===== config.mk =====
export PLATFORM = asap7
export DESIGN_NAME = bist_response_analyzer
export DESIGN_NICKNAME = d
export VERILOG_FILES = /design/src/rtl/bist_pkg.sv /design/src/rtl/bist_mask_compare.sv /design/src/rtl/bist_response_analyzer.sv
export SDC_FILE = /design/constraint.sdc
export NUM_CORES = 1
export LEC_CHECK = 0
export ABC_AREA = 1
export BUFFER_PORTS_ARGS = -buffer_cell BUFx2_ASAP7_75t_R
export CAP_MARGIN = 15
export CELL_PAD_IN_SITES_DETAIL_PLACEMENT = 0
export CELL_PAD_IN_SITES_GLOBAL_PLACEMENT = 2
export CORE_ASPECT_RATIO = 1.1
export CORE_MARGIN = 2
export CORE_UTILIZATION = 34
export CORNER = BC
export DETAILED_ROUTE_END_ITERATION = 8
export GPL_ROUTABILITY_DRIVEN = 0
export GPL_TIMING_DRIVEN = 0
export MAX_ROUTING_LAYER = M5
export PLACE_DENSITY = 0.78
export SYNTH_ARGS = -nofsm -noshare
export SYNTH_HDL_FRONTEND = slang
export SYNTH_SLANG_ARGS = --single-unit

===== constraint.sdc =====
# times in ps, capacitances in fF
create_clock -name i_clk -period 240 [get_ports i_clk]
set_input_delay 0 -clock i_clk [delete_from_list [all_inputs] [get_ports i_clk]]
set_output_delay 0 -clock i_clk [all_outputs]
set_load 1 [all_outputs]

===== src/rtl/bist_pkg.sv =====
// rtl/bist_pkg.sv - shared types and default parameters for the BIST response analyzer
// Purpose: FSM state encoding and default widths used by bist_response_analyzer.
package bist_pkg;

  localparam int DEF_DW = 8;  // compared RAM word width
  localparam int DEF_AW = 6;  // RAM address tag width
  localparam int DEF_CW = 8;  // fail counter width

  typedef enum logic [1:0] {
    ST_IDLE = 2'd0,
    ST_RUN  = 2'd1,
    ST_DONE = 2'd2
  } bist_state_t;

endpackage


===== src/rtl/bist_mask_compare.sv =====
// rtl/bist_mask_compare.sv - masked unsigned magnitude compare of golden vs RAM data
// Purpose: purely combinational; compares (data_t & mask) with (ramout & mask).
// Ports:
//   i_data_t  [DW] golden data
//   i_ramout  [DW] data read from RAM under test
//   i_mask    [DW] per-bit compare enable (1 = compared)
//   o_gt/o_eq/o_lt  masked golden >, ==, < masked RAM data (exactly one high)
//   o_diff    [DW] (data_t ^ ramout) & mask, the failing bit positions
module bist_mask_compare #(
  parameter int DW = bist_pkg::DEF_DW
) (
  input  logic [DW-1:0] i_data_t,
  input  logic [DW-1:0] i_ramout,
  input  logic [DW-1:0] i_mask,
  output logic          o_gt,
  output logic          o_eq,
  output logic          o_lt,
  output logic [DW-1:0] o_diff
);

  logic [DW-1:0] w_a;
  logic [DW-1:0] w_b;

  assign w_a    = i_data_t & i_mask;
  assign w_b    = i_ramout & i_mask;
  assign o_gt   = (w_a > w_b);
  assign o_eq   = (w_a == w_b);
  assign o_lt   = (w_a < w_b);
  assign o_diff = (i_data_t ^ i_ramout) & i_mask;

endmodule


===== src/rtl/bist_response_analyzer.sv =====
// rtl/bist_response_analyzer.sv - BIST session FSM, registered compare result and fail statistics
// Purpose: accepts masked compares during a session, reports each result one
// cycle later and accumulates sticky fail, saturating fail count and the
// address/bits of the first mismatch.
// Ports:
//   i_clk, i_rst             clock, synchronous active-high reset
//   i_start                  open a new session (IDLE/DONE only), clears stats
//   i_cmp_valid              compare inputs valid this cycle
//   i_data_t/i_ramout/i_mask golden data, RAM data, compare mask [DW]
//   i_addr [AW]              address tag of compared word
//   i_last                   final compare of the session
//   o_res_valid, o_gt/eq/lt  registered compare result (held when not valid)
//   o_fail, o_fail_cnt [CW]  sticky fail flag, saturating mismatch count
//   o_first_fail_addr/bits   address and failing bits of first mismatch
//   o_busy, o_done           FSM in RUN / in DONE
module bist_response_analyzer
  import bist_pkg::*;
#(
  parameter int DW = DEF_DW,
  parameter int AW = DEF_AW,
  parameter int CW = DEF_CW
) (
  input  logic          i_clk,
  input  logic          i_rst,
  input  logic          i_start,
  input  logic          i_cmp_valid,
  input  logic [DW-1:0] i_data_t,
  input  logic [DW-1:0] i_ramout,
  input  logic [AW-1:0] i_addr,
  input  logic [DW-1:0] i_mask,
  input  logic          i_last,
  output logic          o_res_valid,
  output logic          o_gt,
  output logic          o_eq,
  output logic          o_lt,
  output logic          o_fail,
  output logic [CW-1:0] o_fail_cnt,
  output logic [AW-1:0] o_first_fail_addr,
  output logic [DW-1:0] o_first_fail_bits,
  output logic          o_busy,
  output logic          o_done
);

  bist_state_t   r_state;
  bist_state_t   w_state_next;
  logic          w_accept;
  logic          w_enter_run;
  logic          w_gt;
  logic          w_eq;
  logic          w_lt;
  logic [DW-1:0] w_diff;

  logic          r_res_valid;
  logic          r_gt;
  logic          r_eq;
  logic          r_lt;
  logic          r_fail;
  logic [CW-1:0] r_fail_cnt;
  logic [AW-1:0] r_first_fail_addr;
  logic [DW-1:0] r_first_fail_bits;

  bist_mask_compare #(.DW(DW)) u_cmp (
    .i_data_t (i_data_t),
    .i_ramout (i_ramout),
    .i_mask   (i_mask),
    .o_gt     (w_gt),
    .o_eq     (w_eq),
    .o_lt     (w_lt),
    .o_diff   (w_diff)
  );

  // Compares only count inside RUN; a start in IDLE/DONE wins over a
  // simultaneous compare because the state is not yet RUN.
  assign w_accept    = (r_state == ST_RUN) && i_cmp_valid;
  assign w_enter_run = (r_state != ST_RUN) && i_start;

  always_ff @(posedge i_clk) begin
    if (i_rst) begin
      r_state <= ST_IDLE;
    end else begin
      r_state <= w_state_next;
    end
  end

  always_comb begin
    w_state_next = r_state;
    o_busy       = 1'b0;
    o_done       = 1'b0;
    case (r_state)
      ST_IDLE: begin
        if (i_start) w_state_next = ST_RUN;
      end
      ST_RUN: begin
        o_busy = 1'b1;
        if (i_cmp_valid && i_last) w_state_next = ST_DONE;
      end
      ST_DONE: begin
        o_done = 1'b1;
        if (i_start) w_state_next = ST_RUN;
      end
      default: w_state_next = ST_IDLE;
    endcase
  end

  always_ff @(posedge i_clk) begin
    if (i_rst) begin
      r_res_valid <= 1'b0;
      r_gt        <= 1'b0;
      r_eq        <= 1'b0;
      r_lt        <= 1'b0;
    end else begin
      r_res_valid <= w_accept;
      if (w_accept) begin
        r_gt <= w_gt;
        r_eq <= w_eq;
        r_lt <= w_lt;
      end
    end
  end

  always_ff @(posedge i_clk) begin
    if (i_rst || w_enter_run) begin
      r_fail            <= 1'b0;
      r_fail_cnt        <= '0;
      r_first_fail_addr <= '0;
      r_first_fail_bits <= '0;
    end else if (w_accept && !w_eq) begin
      r_fail <= 1'b1;
      if (r_fail_cnt != {CW{1'b1}}) r_fail_cnt <= r_fail_cnt + CW'(1);
      // Only the first mismatch of the session is captured.
      if (!r_fail) begin
        r_first_fail_addr <= i_addr;
        r_first_fail_bits <= w_diff;
      end
    end
  end

  assign o_res_valid       = r_res_valid;
  assign o_gt              = r_gt;
  assign o_eq              = r_eq;
  assign o_lt              = r_lt;
  assign o_fail            = r_fail;
  assign o_fail_cnt        = r_fail_cnt;
  assign o_first_fail_addr = r_first_fail_addr;
  assign o_first_fail_bits = r_first_fail_bits;

endmodule


==> summary.txt <==
Synthesis
  • Synthesized area: 33.3 um^2
  • Yosys cell types: 29
  • Synthesized Nets: 301
  • Register area share after synthesis: 25.4%
  • Synthesis warning total: 1
  • Post-Syn Area per Cell: 0.125 um^2
  • Synth Register Bits: 29
  • Post-synthesis instance total: 266

Timing
  • Unrepaired setup endpoints after global routing: no
  • Max-slew violation count: 0
  • Final Cycle Share: 77.2%
  • Slew margin rel.: 77.0%
  • Finish-stage setup viols: 0
  • Setup TNS: 0 ps
  • Worst slew pin tran: 73.7 ps
  • Final-report hold violation count: 0
  • Max Freq: 5.40 GHz
  • WHS: 1.36 ps
  • Setup Skew: 3.00 ps
  • Post-route minimum period: 185 ps

Worst setup path
  • CP Launch Type: flip-flop
  • Worst Path Required: 268 ps
  • CP Data Arrival Time: 214 ps
  • CP max stage delay: 55 ps
  • WP buf/inv: 0
  • Delay-heaviest family, CP: simple AND/OR/NAND/NOR gates
  • CP Cell Sequence: NOR2x2 -> NAND3x1 -> NOR3x1 -> NAND3x1 -> NAND3x1 -> AOI21x1
  • Slowest-stage cell, CP: DFFHQNx1
  • Critical path fanouts, max: 7
  • Most used cell, CP: NAND3x1
  • CP Class: flip-flop to flip-flop
  • Critical Path End Type: flip-flop

Global routing
  • M3 usage: 8.54%
  • Most Crowded Layer GR: M3
  • Total gr overflow: 0
  • Largest net degree at the start of global routing: 11
  • Grt M4 use: 1.97%
  • Grt M2 use: 8.02%
  • Total GRT Usage: 5.52%
  • Vias in the first global route: 2313
  • First-pass GRT wire length: 1.06 mm

Clocking
  • CTS tree: done
  • CTS buffer count: 5
  • # clock sinks: 29
  • H-Tree Depth: 2
  • CTS resizes: 0
  • CTS Buffer Depth: 2
  • Root buffer cell: BUFx2
  • Worst-Skew Late Latency: 36 ps
  • Clock-pin slew on the worst setup and hold paths: 22 ps

Power
  • Sw Pwr: 0.142 mW
  • Seq pwr share: 40.9%
  • Switching Share: 30.8%
  • Cell area power density: 10800 nW/um^2
  • Comb pwr share: 28.4%
  • Clk pwr share: 30.7%
  • Peak supply drop: 0.00276 V
  • Pint: 0.320 mW
  • Leakage: 26.8 nW

Floorplan
  • Core Area: 93.3 um^2
  • Cell Rows: 37
  • Die ar.: 193 um^2
  • Initial core utilization: 35.7%
  • Die Wd: 13.4 um
  • Die Y-Extent: 14.4 um
  • IO Pins: 64

Routing
  • Final WL: 654 um
  • Initial DRC Count: 18
  • Vias per Instance: 5.25
  • WL/cell: 1.50 um
  • DRC Markers: 0
  • Post-route ant nets: 0
  • Via count: 2285
  • Drt pass-1 iters: 2

Final layout
  • Fin nets: 395
  • Synth-to-layout area growth: 28.0%
  • Filler Cells Inserted: 542
  • Diode count: 0
  • Ratio of cells with drive above 1 in the final layout: 40.2%

Job
  • MaxCap Viol Count: 0

Worst hold path
  • Type of the tightest min-delay check: input pin to flip-flop

Placed design
  • Port bufs: 62
  • Final HPWL DP: 554 um

Run status
  • Status: finished, final reports clean
state kept, by name, summed over array words and instances (netlist names):
name and cells:
o_fail_cnt 8, o_first_fail_bits 8, o_first_fail_addr 6, r_state 2, o_eq 1, o_fail 1
o_gt 1, o_lt 1, o_res_valid 1
worst paths after layout:
path,from,to,slack [ps],cells after the start
setup reg to reg,o_fail_cnt[1],o_fail_cnt[5],55,6
hold reg to reg,o_first_fail_bits[3],o_first_fail_bits[3],43,3
setup / recovery,o_fail_cnt[1],o_fail_cnt[5],55,6
hold / removal,i_mask[5],o_first_fail_bits[5],1,5
layout make-up:
cell class	count	area [um^2]	share of cell area [%]
Buffer	12	1.63	3.83
Clock buffer	8	0.831	1.95
Inverter	53	2.49	5.84
Multi-Input combinational cell	172	20.7	48.6
Sequential cell	29	8.46	19.8
Tap cell	74	2.16	5.06
Timing Repair Buffer	87	6.34	14.9
what timing repair did:
| action | in CTS | in global routing |
|---|---|---|
| hold endpoints to repair | 15 | 0 |
| hold buffers | 25 | 0 |
| setup buffers | 0 | 0 |
cells in the final DEF, fill, tap and decap left out, types with 6 or more instances in the layout:
| cell | count |
|---|---|
| NAND2x1 | 28 |
| DFFHQNx1 | 29 |
| INVx2 | 10 |
| BUFx2 | 96 |
| NOR2x2 | 6 |
| OAI21x1 | 27 |
| XOR2x2 | 8 |
| AOI21x1 | 32 |
| NAND3x1 | 25 |
| NOR2x1 | 16 |
| INVx1 | 42 |
metal layers:
metal,vias to the layer above,wire length (um)
M7,-,0
M3,84,320
M5,0,44
M1,1019,-
M6,0,0
M4,40,54
M2,1142,234
through the flow:
step / utilization, % / cell area, um^2 / power [mW] / std cells / setup WS [ps]
after global routing: 45.7 / 42.7 / 0.478 / 435 / 45.9
after floorplan: - / 33.3 / 0.288 / 266 / 63.3
final: 45.7 / 42.7 / 0.462 / 435 / 54.7
after detailed placement: 42.9 / 40.0 / 0.320 / 402 / 51.0
after global placement: 42.9 / 40.0 / 0.320 / 402 / 51.7
after CTS: 45.7 / 42.7 / 0.467 / 435 / 52.4
synth_stat cells:
master | number | area [um^2]
INVx1 | 42 | 1.84
AOI21x1 | 32 | 3.73
DFFHQNx1 | 29 | 8.46
NAND2x1 | 28 | 2.45
OAI21x1 | 27 | 3.15
NAND3x1 | 25 | 4.01
NOR2x1 | 16 | 1.40
INVx2 | 10 | 0.583
XOR2x2 | 8 | 1.28
NOR2x2 | 6 | 0.875
AO21x1 | 5 | 0.437
BUFx6f | 5 | 0.729
NAND2x2 | 5 | 0.729
BUFx2 | 4 | 0.292
XOR2x1 | 4 | 0.700
OA21x2 | 3 | 0.306
AND2x2 | 2 | 0.175
AOI211x1 | 2 | 0.350
NOR3x1 | 2 | 0.321
OR2x2 | 2 | 0.175
AO32x1 | 1 | 0.117
BUFx16f | 1 | 0.321
BUFx5 | 1 | 0.117
BUFx8 | 1 | 0.175
INVx3 | 1 | 0.0729
OAI22x1 | 1 | 0.146
OR3x1 | 1 | 0.0875
OR3x4 | 1 | 0.131
XNOR2x1 | 1 | 0.175
cell families after synthesis:
| group | count (synthesis) | share of synthesized area, % |
|---|---|---|
| simple gates | 88 | 31.1 |
| compound gates | 71 | 24.7 |
| buf+inv | 65 | 12.4 |
| flops | 29 | 25.4 |
| xor+xnor | 13 | 6.47 |
power by group through the flow:
stage | logic, mW | registers, mW | clock network [mW]
after floorplan | 0.0912 | 0.196 | 0
after global placement | 0.123 | 0.197 | 0
after detailed placement | 0.124 | 0.197 | 0
after CTS | 0.133 | 0.189 | 0.145
after global routing | 0.138 | 0.189 | 0.151
final | 0.131 | 0.189 | 0.142
tightest hold or removal path, stage by stage:
cell	delay, ps
BUFx2	12
INVx1	8
AOI21x1	9
NAND3x1	14
AOI21x1	7
No activity file was read; power rests on OpenSTA's default activity.
